--- src/rtl/buzz_pkg.sv ---
// Shared types and helpers for the keypad buzzer arbiter.
//   src_e   : requester codes, numerically ordered by priority (lock highest)
//   state_e : pattern sequencer phases
//   pick_winner / takes_over : same-cycle arbitration and preemption rules
package buzz_pkg;

  localparam int DUR_W  = 27;  // holds PASS_CYC-1 at 50 MHz
  localparam int HALF_W = 16;
  localparam int BEEP_W = 4;

  typedef enum logic [2:0] {
    SRC_NONE  = 3'd0,
    SRC_CLICK = 3'd1,
    SRC_PASS  = 3'd2,
    SRC_FAIL  = 3'd3,
    SRC_LOCK  = 3'd4
  } src_e;

  typedef enum logic [1:0] {
    IDLE = 2'd0,
    TONE = 2'd1,
    GAP  = 2'd2
  } state_e;

  // Highest-priority request of this cycle; the rest are discarded.
  function automatic src_e pick_winner(input logic click, input logic pass,
                                       input logic fail, input logic lock);
    if (lock)  return SRC_LOCK;
    if (fail)  return SRC_FAIL;
    if (pass)  return SRC_PASS;
    if (click) return SRC_CLICK;
    return SRC_NONE;
  endfunction

  // A higher request preempts, an equal one restarts. Lock is a level, so
  // while it is already being served it must not restart every cycle.
  function automatic logic takes_over(input src_e req, input src_e cur);
    if (req == SRC_NONE) return 1'b0;
    if (req > cur)       return 1'b1;
    return (req == cur) && (req != SRC_LOCK);
  endfunction

endpackage

--- src/rtl/tone_gen.sv ---
// Square-wave generator for the buzzer.
//   clk, rst_n : clock, synchronous active-low reset
//   en         : phase is TONE in the coming cycle
//   restart    : a TONE phase begins in the coming cycle (tone restarts high)
//   half       : half-period in cycles
//   tone       : tone level for the coming cycle (next-state value), so the
//                caller's output register lines up with its own state registers
module tone_gen
  import buzz_pkg::*;
(
  input  logic              clk,
  input  logic              rst_n,
  input  logic              en,
  input  logic              restart,
  input  logic [HALF_W-1:0] half,
  output logic              tone
);

  logic [HALF_W-1:0] cnt_q, cnt_d;
  logic              ph_q;
  logic              wrap;

  always_comb begin
    wrap  = (cnt_q == half - HALF_W'(1));
    tone  = 1'b0;
    cnt_d = '0;
    if (restart) begin
      tone  = 1'b1;
      cnt_d = '0;
    end else if (en) begin
      tone  = wrap ? ~ph_q : ph_q;
      cnt_d = wrap ? '0 : cnt_q + HALF_W'(1);
    end
  end

  always_ff @(posedge clk) begin
    if (!rst_n) begin
      cnt_q <= '0;
      ph_q  <= 1'b0;
    end else begin
      cnt_q <= cnt_d;
      ph_q  <= tone;
    end
  end

endmodule

--- src/rtl/buzzer_arbiter.sv ---
// Buzzer arbiter and pattern sequencer for the keypad password lock.
//   clk, rst_n  : 50 MHz clock, synchronous active-low reset
//   req_click   : pulse, digit accepted        (short low tone)
//   req_pass    : pulse, password correct      (long high-pitch tone)
//   req_fail    : pulse, password wrong        (ALARM_BEEPS bursts)
//   req_lock    : level, try limit reached     (bursts while high)
//   mute        : silences the pin; sequencing continues
//   buzzer      : registered square-wave drive
//   busy        : a pattern is active
//   active_src  : source being served (src_e code)
// Requests are sampled on the edge that also loads the new state, so all
// outputs reflect a request right after the sampling edge.
module buzzer_arbiter
  import buzz_pkg::*;
#(
  parameter int unsigned TONE_HALF   = 50000,
  parameter int unsigned PASS_HALF   = 25000,
  parameter int unsigned CLICK_CYC   = 10000000,
  parameter int unsigned PASS_CYC    = 50000000,
  parameter int unsigned ALARM_ON    = 12500000,
  parameter int unsigned ALARM_OFF   = 12500000,
  parameter int unsigned ALARM_BEEPS = 3
) (
  input  logic       clk,
  input  logic       rst_n,
  input  logic       req_click,
  input  logic       req_pass,
  input  logic       req_fail,
  input  logic       req_lock,
  input  logic       mute,
  output logic       buzzer,
  output logic       busy,
  output logic [2:0] active_src
);

  localparam logic [HALF_W-1:0] TONE_H     = HALF_W'(TONE_HALF);
  localparam logic [HALF_W-1:0] PASS_H     = HALF_W'(PASS_HALF);
  localparam logic [DUR_W-1:0]  CLICK_LAST = DUR_W'(CLICK_CYC - 1);
  localparam logic [DUR_W-1:0]  PASS_LAST  = DUR_W'(PASS_CYC - 1);
  localparam logic [DUR_W-1:0]  ON_LAST    = DUR_W'(ALARM_ON - 1);
  localparam logic [DUR_W-1:0]  OFF_LAST   = DUR_W'(ALARM_OFF - 1);
  localparam logic [BEEP_W-1:0] BEEP_LAST  = BEEP_W'(ALARM_BEEPS - 1);

  state_e             state_q, state_d;
  src_e               src_q, src_d;
  logic [DUR_W-1:0]   dur_q, dur_d;
  logic [BEEP_W-1:0]  beep_q, beep_d;
  logic               busy_q, buzzer_q;

  src_e               win;
  logic [DUR_W-1:0]   tone_last;
  logic               restart;
  logic               tone;
  logic [HALF_W-1:0]  half;

  always_comb begin
    case (src_q)
      SRC_CLICK: tone_last = CLICK_LAST;
      SRC_PASS:  tone_last = PASS_LAST;
      default:   tone_last = ON_LAST;
    endcase
  end

  always_comb begin
    win     = pick_winner(req_click, req_pass, req_fail, req_lock);
    state_d = state_q;
    src_d   = src_q;
    dur_d   = dur_q;
    beep_d  = beep_q;
    restart = 1'b0;

    if (takes_over(win, src_q)) begin
      state_d = TONE;
      src_d   = win;
      dur_d   = '0;
      beep_d  = '0;
      restart = 1'b1;
    end else if (src_q == SRC_LOCK && !req_lock) begin
      // lock released: stop immediately, even mid-burst
      state_d = IDLE;
      src_d   = SRC_NONE;
      dur_d   = '0;
      beep_d  = '0;
    end else begin
      case (state_q)
        TONE: begin
          if (dur_q == tone_last) begin
            dur_d = '0;
            if (src_q == SRC_FAIL || src_q == SRC_LOCK) begin
              state_d = GAP;
            end else begin
              state_d = IDLE;
              src_d   = SRC_NONE;
            end
          end else begin
            dur_d = dur_q + DUR_W'(1);
          end
        end
        GAP: begin
          if (dur_q == OFF_LAST) begin
            dur_d = '0;
            // lock reaching here means req_lock is still high
            if (src_q == SRC_LOCK || beep_q != BEEP_LAST) begin
              state_d = TONE;
              restart = 1'b1;
              if (src_q == SRC_FAIL) beep_d = beep_q + BEEP_W'(1);
            end else begin
              state_d = IDLE;
              src_d   = SRC_NONE;
              beep_d  = '0;
            end
          end else begin
            dur_d = dur_q + DUR_W'(1);
          end
        end
        default: ;
      endcase
    end

    half = (src_d == SRC_PASS) ? PASS_H : TONE_H;
  end

  tone_gen u_tone (
    .clk     (clk),
    .rst_n   (rst_n),
    .en      (state_d == TONE),
    .restart (restart),
    .half    (half),
    .tone    (tone)
  );

  always_ff @(posedge clk) begin
    if (!rst_n) begin
      state_q  <= IDLE;
      src_q    <= SRC_NONE;
      dur_q    <= '0;
      beep_q   <= '0;
      busy_q   <= 1'b0;
      buzzer_q <= 1'b0;
    end else begin
      state_q  <= state_d;
      src_q    <= src_d;
      dur_q    <= dur_d;
      beep_q   <= beep_d;
      busy_q   <= (state_d != IDLE);
      buzzer_q <= tone & ~mute;
    end
  end

  assign buzzer     = buzzer_q;
  assign busy       = busy_q;
  assign active_src = src_q;

endmodule

--- config.mk ---
export PLATFORM = ihp-sg13g2
export DESIGN_NAME = buzzer_arbiter
export DESIGN_NICKNAME = d
export VERILOG_FILES = /design/src/rtl/buzz_pkg.sv /design/src/rtl/tone_gen.sv /design/src/rtl/buzzer_arbiter.sv
export SDC_FILE = /design/constraint.sdc
export NUM_CORES = 1
export LEC_CHECK = 0
export BUFFER_PORTS_ARGS = -buffer_cell sg13g2_buf_1
export CAP_MARGIN = 20
export CORE_ASPECT_RATIO = 2
export CORE_MARGIN = 25
export CORE_UTILIZATION = 63
export CTS_BUF_LIST = sg13g2_buf_4
export DETAILED_ROUTE_END_ITERATION = 10
export PLACE_DENSITY = 0.9
export SYNTH_ARGS = -nofsm -noshare
export SYNTH_HDL_FRONTEND = slang
export SYNTH_SLANG_ARGS = --single-unit
export TNS_END_PERCENT = 5
--- constraint.sdc ---
create_clock -name clk -period 2.05 [get_ports clk]
set_input_delay 0.1025 -clock clk [delete_from_list [all_inputs] [get_ports clk]]
set_output_delay 0.1025 -clock clk [all_outputs]
set_load 0.01 [all_outputs]
==> reports/results.tsv, run 1 <==
stage	metric	value	unit
power_and_ir_drop	p_int	1660	uW
drt	wl_metal2	6290	um
worst_setup_path	worstReg2RegStart	active_src[1]$_SDFF_PN0_	
worst_hold_path	min_path_type	in2reg	
flow_run	cap_violations	0	
worst_setup_path	critPathLaunchType	register	
sta	finalCriticalPeriod	1.91	ns
sta	setup_ws	0.142	ns
floorplan	dieArea	0.0222	sq mm
sta	rsz0062_at_grt	yes	
power_and_ir_drop	combPwrFrac	5.3	%
finish	drive_above_1_share	8.04	%
floorplan	n_tap_cell	0	
yosys	ys_types	35	
worst_setup_path	critPathTopFamily	compound AO/OA/AOI/OAI gates	
power_and_ir_drop	leakagePower	0.177	uW
place	post-place-ws	0.0200	ns
worst_setup_path	crit_path_max_fanout	7	
run_status	status	complete, no violations	
global_route	gr-usage-all-layers	6.70	%
finish	diodes	0	
worst_setup_path	critical_path.slowest_cell	a221oi_1	
global_route	grt_pass1_vias	2614	
floorplan	start_util	65.8	%
worst_setup_path	worstPathCellList	nor2b_2, nand4_1, a221oi_1, and2_1, a221oi_1, a221oi_1, nand4_1, a21oi_2, buf_8, nor3_2	
yosys	yosysWarnings	1	
drt	ant_nets	0	
global_route	grt_overflow_total	0	
yosys	synth_top_area_share	45.4	%
worst_setup_path	critPathMostFrequentCell	a221oi_1	
worst_setup_path	cp-end-kind	register	
cts	cts_tree	built	
worst_hold_path	hold_depth	4	
cts	clk_latency	0.24	ns
drt	wl_metal4	1140	um
finish	nFillCells	388	
floorplan	die_x	119	um
global_route	grt_pass1_wl	16600	um
worst_setup_path	arrival	2.03	ns
power_and_ir_drop	p_seq_share	75.2	%
drt	wl_per_cell	22.5	um
yosys	seq_area_frac_synth	45.4	%
drt	vias	2889	
place	hpwlAfterDp	8260	um
yosys	syn_avg_cell_area	16.1	sq um
floorplan	core	0.00902	sq mm
finish	synthToLayoutAreaGrowth	12.4	%
place	portBuffers	11	
yosys	yosysTopAreaCell	dfrbpq_1	
sta	post-route-period-util	93.1	%
cts	clockBufferDepth	2	
yosys	synthesis.instances	368	
sta	skew	0.00751	ns
place	gp_congestion	0.464	
worst_setup_path	crit_type	reg2reg	
power_and_ir_drop	ir_drop	0.00205	V
drt	routed_via_density	6.28	
sta	slew_headroom	82.2	%
sta	hold_viol	0	
worst_setup_path	rr_endpoint	u_tone.cnt_q[8]$_SDFF_PP0_	
yosys	synthFlopType	dfrbpq_1	
finish	nNetsFinal	468	
yosys	netlist_area	0.00593	sq mm
global_route	antenna_found_initial	0	
worst_hold_path	holdCritStartpoint	mute	
sta	drv_fanout	0	
drt	remaining_drc_errors	0	
power_and_ir_drop	switching_share	15.1	%
sta	fmax	0.524	GHz
worst_setup_path	critPathRequiredTime	2.17	ns
worst_setup_path	crit_cells	10	
floorplan	ios	12	
power_and_ir_drop	p_clk_share	19.4	%
worst_setup_path	r2r.worst_path.cells	10	
sta	tightest_slew	0.445	ns
cts	cts_root_buf	buf_4	
worst_setup_path	slowest_delay	0.26	ns
drt	drt_pass1_iterations	4	
drt	drtIter0Drc	266	
worst_setup_path	rrSetupSlack	0.14	ns
cts	cts.reportedPaths.clkPinSlew	0.05	ns
yosys	synth-seq-cells	55	
cts	cts_made_buffers	9	
sta	drv_slew	0	
worst_hold_path	hold_path_end	buzzer$_SDFF_PN0_	
cts	h-tree-depth	3	
drt	routed_wl	10400	um
global_route	grt_start_max_net_pins	9	
worst_setup_path	critical_path_buf_inv_count	1	
sta	fin_hold_ws	0.126	ns
sta	finalSetupViolCount	0	
drt	wl_metal3	2930	um
floorplan	dieHeight	187	um
power_and_ir_drop	p_sw	296	uW
yosys	yosys-top-cells-area	dfrbpq_1, nor2_1, xnor2_1	
floorplan	rows	35	
power_and_ir_drop	power.density	293	mW/mm^2
cts	clock-sinks	55	
sta	fin_tns_setup	0	ns
-- flip-flops by register name, summed over array words and instances, names as in the netlist --
| register | count |
|---|---|
| buzzer | 1 |
| busy | 1 |
| beep_q | 4 |
| dur_q | 27 |
| active_src | 3 |
| u_tone.cnt_q | 16 |
| state_q | 2 |
| u_tone.ph_q | 1 |
-- synth_stat cells, drive strengths merged, types with 2 or more instances --
cell type,n
o21ai,12
xor2,21
nand4,16
buf,10
and3,11
or2,4
dfrbpq,55
nand2b,12
or3,3
and2,12
nand2,31
and4,7
nor2,47
a221oi,6
or4,2
a21oi,15
a21o,3
nor2b,10
xnor2,23
inv,13
nand3,16
nor3,28
nor4,8
-- cell families after synthesis --
family	share of synthesized area [%]
compound gates	6.51
buf+inv	3.67
mux	0.306
flops	45.4
xor+xnor	10.8
simple gates	33.2
other cells	0.122
-- layer usage --
layer   global-route usage [%]  share of wire, %
Metal4                   0.578                11
Metal5                       0                 0
Metal2                    21.4                61
Metal3                    6.59                28
-- per-stage QoR --
stage | total power, uW | std cells | utilization, % | area [sq um]
6_report | 1950 | 460 | 73.9 | 6670
5_1_grt | 2010 | 460 | 73.9 | 6670
4_1_cts | 1960 | 455 | 72.7 | 6560
3_5_place_dp | 1590 | 445 | 71.2 | 6420
3_3_place_gp | 1580 | 445 | 71.2 | 6420
2_1_floorplan | 1570 | 422 | - | 6330
-- worst min-delay path, delay by kind of cell --
kind,cells,cell delay (ns)
simple gates,2,0.12
buf+inv,1,0.05
compound gates,1,0.05
-- power by group through the flow --
stage          Combinational [uW]  Sequential [uW]  Clock [uW]
2_1_floorplan                76.7             1490           0
3_3_place_gp                 95.5             1490           0
3_5_place_dp                 97.6             1490           0
4_1_cts                      98.1             1470         391
5_1_grt                       117             1470         427
6_report                      104             1470         380
-- timing repair --
item / CTS / global route
hold buffers: 0 / 0
gates resized for setup: 1 / 15
endpoints found under the hold margin: 0 / 0
setup buffers: 0 / 5
setup endpoints to repair: 4 / 18
pin swaps: 0 / 9
gates cloned: 0 / 0
-- how the worst max path moves through the flow --
stage	to	start
global route	u_tone.cnt_q[1]$_SDFF_PP0_	active_src[1]$_SDFF_PN0_
floorplan	u_tone.cnt_q[10]$_SDFF_PP0_	active_src[1]$_SDFF_PN0_
CTS	u_tone.cnt_q[3]$_SDFF_PP0_	dur_q[1]$_SDFFE_PP0P_
finish	u_tone.cnt_q[8]$_SDFF_PP0_	active_src[1]$_SDFF_PN0_
global placement	u_tone.cnt_q[2]$_SDFF_PP0_	dur_q[10]$_SDFFE_PP0P_
detailed placement	u_tone.cnt_q[3]$_SDFF_PP0_	active_src[1]$_SDFF_PN0_
-- cell usage in the layout (no fill, tap or decap), drive strengths merged, types with 15 or more instances in the layout --
master	Yosys	layout
nor3	28	28
a21oi	15	15
nand3	16	16
nand2	31	31
xnor2	23	23
buf	10	47
tiehi	1	55
dfrbpq	55	55
nand4	16	16
xor2	21	21
nor2	47	47
-- cell type report --
type	count	area, sq um	share of cell area, %
Tie cell	55	399	5.99
Clock inverter	1	5.44	0.0816
Sequential cell	55	2700	40.5
Multi-Input combinational cell	289	3040	45.6
Inverter	13	70.8	1.06
Timing Repair Buffer	38	319	4.79
Clock buffer	9	131	1.96
(Power assumes the default switching activity.)
==> run 2, diff against run 1 <==
--- a/config.mk
+++ b/config.mk
@@ -6,13 +6,13 @@
 export NUM_CORES = 1
 export LEC_CHECK = 0
 export BUFFER_PORTS_ARGS = -buffer_cell sg13g2_buf_1
-export CAP_MARGIN = 20
+export CAP_MARGIN = 25
 export CORE_ASPECT_RATIO = 2
 export CORE_MARGIN = 25
-export CORE_UTILIZATION = 63
+export CORE_UTILIZATION = 50
 export CTS_BUF_LIST = sg13g2_buf_4
 export DETAILED_ROUTE_END_ITERATION = 10
-export PLACE_DENSITY = 0.9
+export PLACE_DENSITY = 0.75
 export SYNTH_ARGS = -nofsm -noshare
 export SYNTH_HDL_FRONTEND = slang
 export SYNTH_SLANG_ARGS = --single-unit
==> reports/results.tsv, run 2 (synthesized netlist as in run 1, its figures left out) <==
stage	metric	value	unit
worst_setup_path	critPathRequiredTime	2.18	ns
floorplan	rows	40	
power_and_ir_drop	power.density	293	mW/mm^2
drt	wl_metal3	2880	um
finish	synthToLayoutAreaGrowth	12.4	%
drt	drt_pass1_iterations	4	
global_route	grt_overflow_total	0	
cts	clock-sinks	55	
cts	cts_tree	built	
sta	finalCriticalPeriod	1.88	ns
drt	wl_metal4	934	um
power_and_ir_drop	p_seq_share	75.1	%
cts	h-tree-depth	3	
finish	final_cell_mix	tiehi, dfrbpq_1, nor2_1, buf_1, nand2_1	
place	dp_cells	448	
floorplan	dieHeight	204	um
floorplan	start_util	51.4	%
drt	wl_metal2	6530	um
power_and_ir_drop	switching_share	15.2	%
sta	slew_headroom	85.0	%
finish	nNetsFinal	472	
power_and_ir_drop	ir_drop	0.00279	V
cts	cts_root_buf	buf_4	
drt	routed_via_density	5.99	
worst_setup_path	worstPathCellList	buf_1, xor2_1, nand2_1, mux2_1, and3_1, a221oi_1, a221oi_1, nand4_1, a21oi_2, buf_4, nor3_2	
drt	drtIter0Drc	200	
worst_setup_path	critPathTopFamily	compound AO/OA/AOI/OAI gates	
worst_setup_path	critical_path.slowest_cell	a221oi_1	
sta	hold_viol	0	
cts	cts_made_buffers	9	
worst_setup_path	crit_path_max_fanout	8	
finish	nFillCells	639	
cts	clk_latency	0.24	ns
worst_setup_path	critical_path_buf_inv_count	2	
finish	largest_reg_flops	27	
drt	remaining_drc_errors	0	
place	gp_congestion	0.475	
place	hpwlAfterDp	8440	um
power_and_ir_drop	p_int	1660	uW
sta	drv_fanout	0	
power_and_ir_drop	power	1960	uW
global_route	gr-usage-all-layers	5.91	%
cts	clockBufferDepth	2	
power_and_ir_drop	p_clk_share	19.5	%
power_and_ir_drop	combPwrFrac	5.4	%
drt	wl_per_cell	22.3	um
sta	post-route-period-util	91.5	%
finish	final_common_cell	tiehi	
drt	vias	2781	
sta	drv_slew	0	
power_and_ir_drop	p_sw	297	uW
worst_setup_path	cp-end-kind	register	
finish	instances_no_fill	464	
finish	drive_above_1_share	7.54	%
global_route	grt_start_max_net_pins	9	
floorplan	dieArea	0.0259	sq mm
finish	regMostFlops	dur_q	
finish	top_regs	dur_q: 27 flops, u_tone.cnt_q: 16 flops, beep_q: 4 flops	
power_and_ir_drop	leakagePower	0.322	uW
sta	fin_hold_ws	0.132	ns
drt	ant_nets	0	
global_route	grt_pass1_vias	2677	
finish	diodes	0	
worst_setup_path	arrival	2.00	ns
global_route	antenna_found_initial	0	
run_status	status	complete, no violations	
worst_hold_path	min_path_type	in2reg	
worst_setup_path	critPathMostFrequentCell	a221oi_1	
floorplan	ios	12	
sta	tightest_slew	0.377	ns
floorplan	n_tap_cell	0	
worst_setup_path	slowest_delay	0.24	ns
floorplan	core	0.0115	sq mm
sta	skew	0.00290	ns
sta	fmax	0.533	GHz
flow_run	cap_violations	0	
worst_setup_path	crit_type	reg2reg	
global_route	grt_pass1_wl	17000	um
place	portBuffers	11	
sta	finalSetupViolCount	0	
drt	routed_wl	10300	um
floorplan	die_x	127	um
cts	cts.reportedPaths.clkPinSlew	0.05	ns
worst_setup_path	critPathLaunchType	register	
-- run 2: changes by cell type in the layout (fill, tap and decap cells not counted), moves of 2 or more --
cell | previous run | this run
dfrbpq_2 | 3 | 1
buf_1 | 33 | 36
buf_4 | 10 | 12
dfrbpq_1 | 52 | 54
buf_8 | 2 | 0
-- run 2: final cells by class --
cell class / instances / area, sq um / share of cell area (%)
Multi-Input combinational cell: 289 / 3040 / 45.5
Sequential cell: 55 / 2700 / 40.4
Tie cell: 55 / 399 / 5.98
Timing Repair Buffer: 42 / 332 / 4.98
Clock buffer: 9 / 131 / 1.96
Inverter: 13 / 70.8 / 1.06
Clock inverter: 1 / 5.44 / 0.0816
-- run 2: path summary, 6_finish.rpt --
kind	from	end	slack, ns	cells after the start
min reg2reg	u_tone.cnt_q[0]$_SDFF_PP0_	u_tone.cnt_q[0]$_SDFF_PP0_	0.32	1
max	active_src[1]$_SDFF_PN0_	u_tone.cnt_q[11]$_SDFF_PP0_	0.17	11
min	mute	buzzer$_SDFF_PN0_	0.13	4
max reg2reg	active_src[1]$_SDFF_PN0_	u_tone.cnt_q[11]$_SDFF_PP0_	0.17	11
-- run 2: tightest hold or removal path, stage by stage --
cell,delay (ns)
buf_1,0.05
nor2_1,0.05
o21ai_1,0.04
nand3_1,0.08
-- run 2: metal layers --
layer | share of wire, % | up-vias | track usage (%)
Metal5 | 0 | - | 0
Metal4 | 9.0 | 0 | 0.355
Metal3 | 28 | 122 | 6.22
Metal2 | 63 | 1200 | 18.4
Metal1 | - | 1459 | -
-- run 2: stage by stage --
step	cell area (sq um)	utilization, %	TNS [ns]	setup slack (ns)
global route	6670	57.8	-0.197	-0.0210
floorplan	6330	-	0	0.127
global placement	6440	55.8	0	0.0249
finish	6670	57.8	0	0.174
detailed placement	6440	55.8	-0.418	-0.0599
CTS	6590	57.1	0	0.0580
-- run 2: power groups by stage --
| stage | clock [uW] | sequential [uW] | combinational (uW) |
|---|---|---|---|
| 3_3_place_gp | 0 | 1490 | 99.8 |
| 2_1_floorplan | 0 | 1490 | 76.7 |
| 5_1_grt | 433 | 1470 | 120 |
| 6_report | 381 | 1470 | 105 |
| 4_1_cts | 402 | 1470 | 102 |
| 3_5_place_dp | 0 | 1490 | 101 |
-- run 2: repair_timing --
action | 4_1_cts | 5_1_grt
setup endpoints to repair | 9 | 18
resized for setup | 2 | 9
setup buffers | 0 | 6
hold buffers | 0 | 0
pin swaps | 0 | 9
==> run 3, diff against run 2 <==
--- a/config.mk
+++ b/config.mk
@@ -7,7 +7,7 @@
 export LEC_CHECK = 0
 export BUFFER_PORTS_ARGS = -buffer_cell sg13g2_buf_1
 export CAP_MARGIN = 25
-export CORE_ASPECT_RATIO = 2
+export CORE_ASPECT_RATIO = 1.75
 export CORE_MARGIN = 25
 export CORE_UTILIZATION = 50
 export CTS_BUF_LIST = sg13g2_buf_4
==> reports/results.tsv, run 3 (synthesized netlist as in run 1, its figures left out) <==
stage	metric	value	unit
cts	cts_tree	built	
worst_setup_path	critPathLaunch	active_src[1]$_SDFF_PN0_	
place	gp_congestion	0.457	
floorplan	rows	37	
drt	remaining_drc_errors	0	
drt	drt_pass1_iterations	4	
worst_setup_path	arrival	2.02	ns
sta	fin_tns_setup	0	ns
worst_setup_path	critPathCapture	u_tone.cnt_q[4]$_SDFF_PP0_	
sta	rsz0062_at_grt	no	
finish	nNetsFinal	479	
power_and_ir_drop	switching_share	15.5	%
worst_hold_path	holdCritStartpoint	rst_n	
finish	regMostFlops	dur_q	
global_route	grt_overflow_total	0	
drt	wl_per_cell	21.5	um
power_and_ir_drop	p_sw	304	uW
worst_setup_path	worstPathCellList	nor2b_2, nand4_1, a221oi_1, and2_1, a221oi_1, a221oi_1, nand4_1, a21oi_2, buf_8, nor3_1	
worst_setup_path	cp-end-kind	register	
sta	finalCriticalPeriod	1.91	ns
drt	drtIter0Drc	245	
finish	final_common_cell	tiehi	
floorplan	dieArea	0.0257	sq mm
sta	skew	0.0147	ns
worst_setup_path	crit_type	reg2reg	
sta	tightest_slew	0.390	ns
cts	clockBufferDepth	2	
worst_setup_path	slowest_delay	0.26	ns
worst_setup_path	crit_path_max_fanout	7	
flow_run	cap_violations	0	
worst_setup_path	critPathRequiredTime	2.16	ns
drt	routed_via_density	5.86	
worst_setup_path	worstReg2RegStart	active_src[1]$_SDFF_PN0_	
floorplan	start_util	52.0	%
cts	cts.reportedPaths.clkPinSlew	0.06	ns
finish	synthToLayoutAreaGrowth	13.5	%
sta	fmax	0.525	GHz
global_route	grt_pass1_wl	16500	um
power_and_ir_drop	p_int	1660	uW
cts	hold_buffers	0	
floorplan	die_x	132	um
cts	h-tree-depth	3	
worst_setup_path	critPathTopFamily	compound AO/OA/AOI/OAI gates	
sta	drv_slew	0	
global_route	antenna_found_initial	0	
sta	slew_headroom	84.4	%
floorplan	ios	12	
power_and_ir_drop	p_clk_share	19.9	%
finish	final_cell_mix	tiehi, dfrbpq_1, nor2_1, buf_1, nand2_1	
place	hpwlAfterDp	8160	um
floorplan	core	0.0114	sq mm
finish	nFillCells	641	
global_route	grt_pass1_vias	2661	
cts	clk_latency	0.24	ns
drt	vias	2759	
worst_setup_path	critPathMostFrequentCell	a221oi_1	
worst_setup_path	r2r.worst_path.cells	10	
global_route	grt_start_max_net_pins	9	
worst_setup_path	crit_cells	10	
finish	largest_reg_flops	27	
global_route	gr-usage-all-layers	5.73	%
power_and_ir_drop	combPwrFrac	5.2	%
drt	routed_wl	10100	um
worst_hold_path	hold_depth	3	
sta	drv_fanout	0	
power_and_ir_drop	leakagePower	0.310	uW
floorplan	n_tap_cell	0	
finish	regArea	0.00270	sq mm
sta	hold_viol	0	
sta	finalSetupViolCount	0	
power_and_ir_drop	power	1960	uW
finish	multi_input_area	0.00303	sq mm
worst_setup_path	rrSetupSlack	0.14	ns
power_and_ir_drop	p_seq_share	74.9	%
finish	top_regs	dur_q: 27 flops, u_tone.cnt_q: 16 flops, beep_q: 4 flops	
cts	clock-sinks	55	
finish	diodes	0	
worst_setup_path	critPathLaunchType	register	
worst_hold_path	min_path_type	in2reg	
cts	cts_made_buffers	9	
run_status	status	complete, no violations	
power_and_ir_drop	ir_drop	0.00279	V
drt	ant_nets	0	
worst_setup_path	critical_path.slowest_cell	a221oi_1	
floorplan	dieHeight	194	um
worst_setup_path	critical_path_buf_inv_count	1	
worst_setup_path	rr_endpoint	u_tone.cnt_q[4]$_SDFF_PP0_	
power_and_ir_drop	power.density	291	mW/mm^2
place	portBuffers	11	
cts	cts_root_buf	buf_4	
finish	drive_above_1_share	7.86	%
sta	post-route-period-util	93.0	%
[run 3: cell types whose count changed in the layout (fill, tap and decap cells not counted), moves of 2 or more]
| cell | delta |
|---|---|
| buf_4 | -3 |
| buf_1 | +7 |
| dfrbpq_2 | +3 |
| dfrbpq_1 | -3 |
| buf_8 | +2 |
[run 3: final cells by class]
class	count	share of cell area [%]
multi-input combinational	289	45.0
timing repair buffer	49	5.87
tie	55	5.93
clock inverter	1	0.0808
sequential	55	40.1
clock buffer	9	1.94
inverter	13	1.05
[run 3: worst min-delay path by stage]
stage	slack, ns	endpoint
finish	0.13	u_tone.ph_q$_SDFF_PN0_
global route	0.11	u_tone.ph_q$_SDFF_PN0_
CTS	0.11	u_tone.ph_q$_SDFF_PN0_
detailed placement	0.31	beep_q[1]$_SDFFE_PP0P_
global placement	0.30	dur_q[16]$_SDFFE_PP0P_
floorplan	0.23	u_tone.ph_q$_SDFF_PN0_
[run 3: per-layer routing]
metal,wire (um),share of wire (%),GRT usage (%),up-vias
Metal2,6350,63,18.3,1177
Metal1,-,-,-,1472
Metal5,0,0,0,-
Metal4,714,7.0,0,0
Metal3,3080,30,6.25,110
[run 3: worst min-delay path: cells and delay by family]
family          cells  cell delay (ns)
compound gates      1             0.05
simple gates        1             0.08
buf+inv             1             0.08
[run 3: metrics by stage]
stage	utilization (%)	hold slack (ns)	cell area, sq um	std cells	setup slack (ns)
after floorplan	-	0.234	6330	422	0.127
after CTS	58.3	0.115	6660	464	0.0131
after detailed placement	57.0	0.312	6510	452	0.0440
final	59.0	0.131	6740	471	0.144
after global placement	57.0	0.304	6510	452	0.137
after global routing	59.0	0.110	6740	471	0.0105
[run 3: what timing repair did]
| item | 4_1_cts | 5_1_grt |
|---|---|---|
| setup buffers | 2 | 7 |
| endpoints found under the setup margin | 8 | 18 |
| pin swaps | 2 | 9 |
| gates resized for setup | 0 | 7 |
| endpoints found under the hold margin | 0 | 0 |
| cloned | 0 | 0 |
[run 3: power groups by stage]
stage / clock network, uW / logic, uW / registers, uW
floorplan: 0 / 76.7 / 1490
global placement: 0 / 97.6 / 1490
detailed placement: 0 / 98.2 / 1490
CTS: 409 / 98.8 / 1470
global route: 453 / 115 / 1470
finish: 390 / 102 / 1470
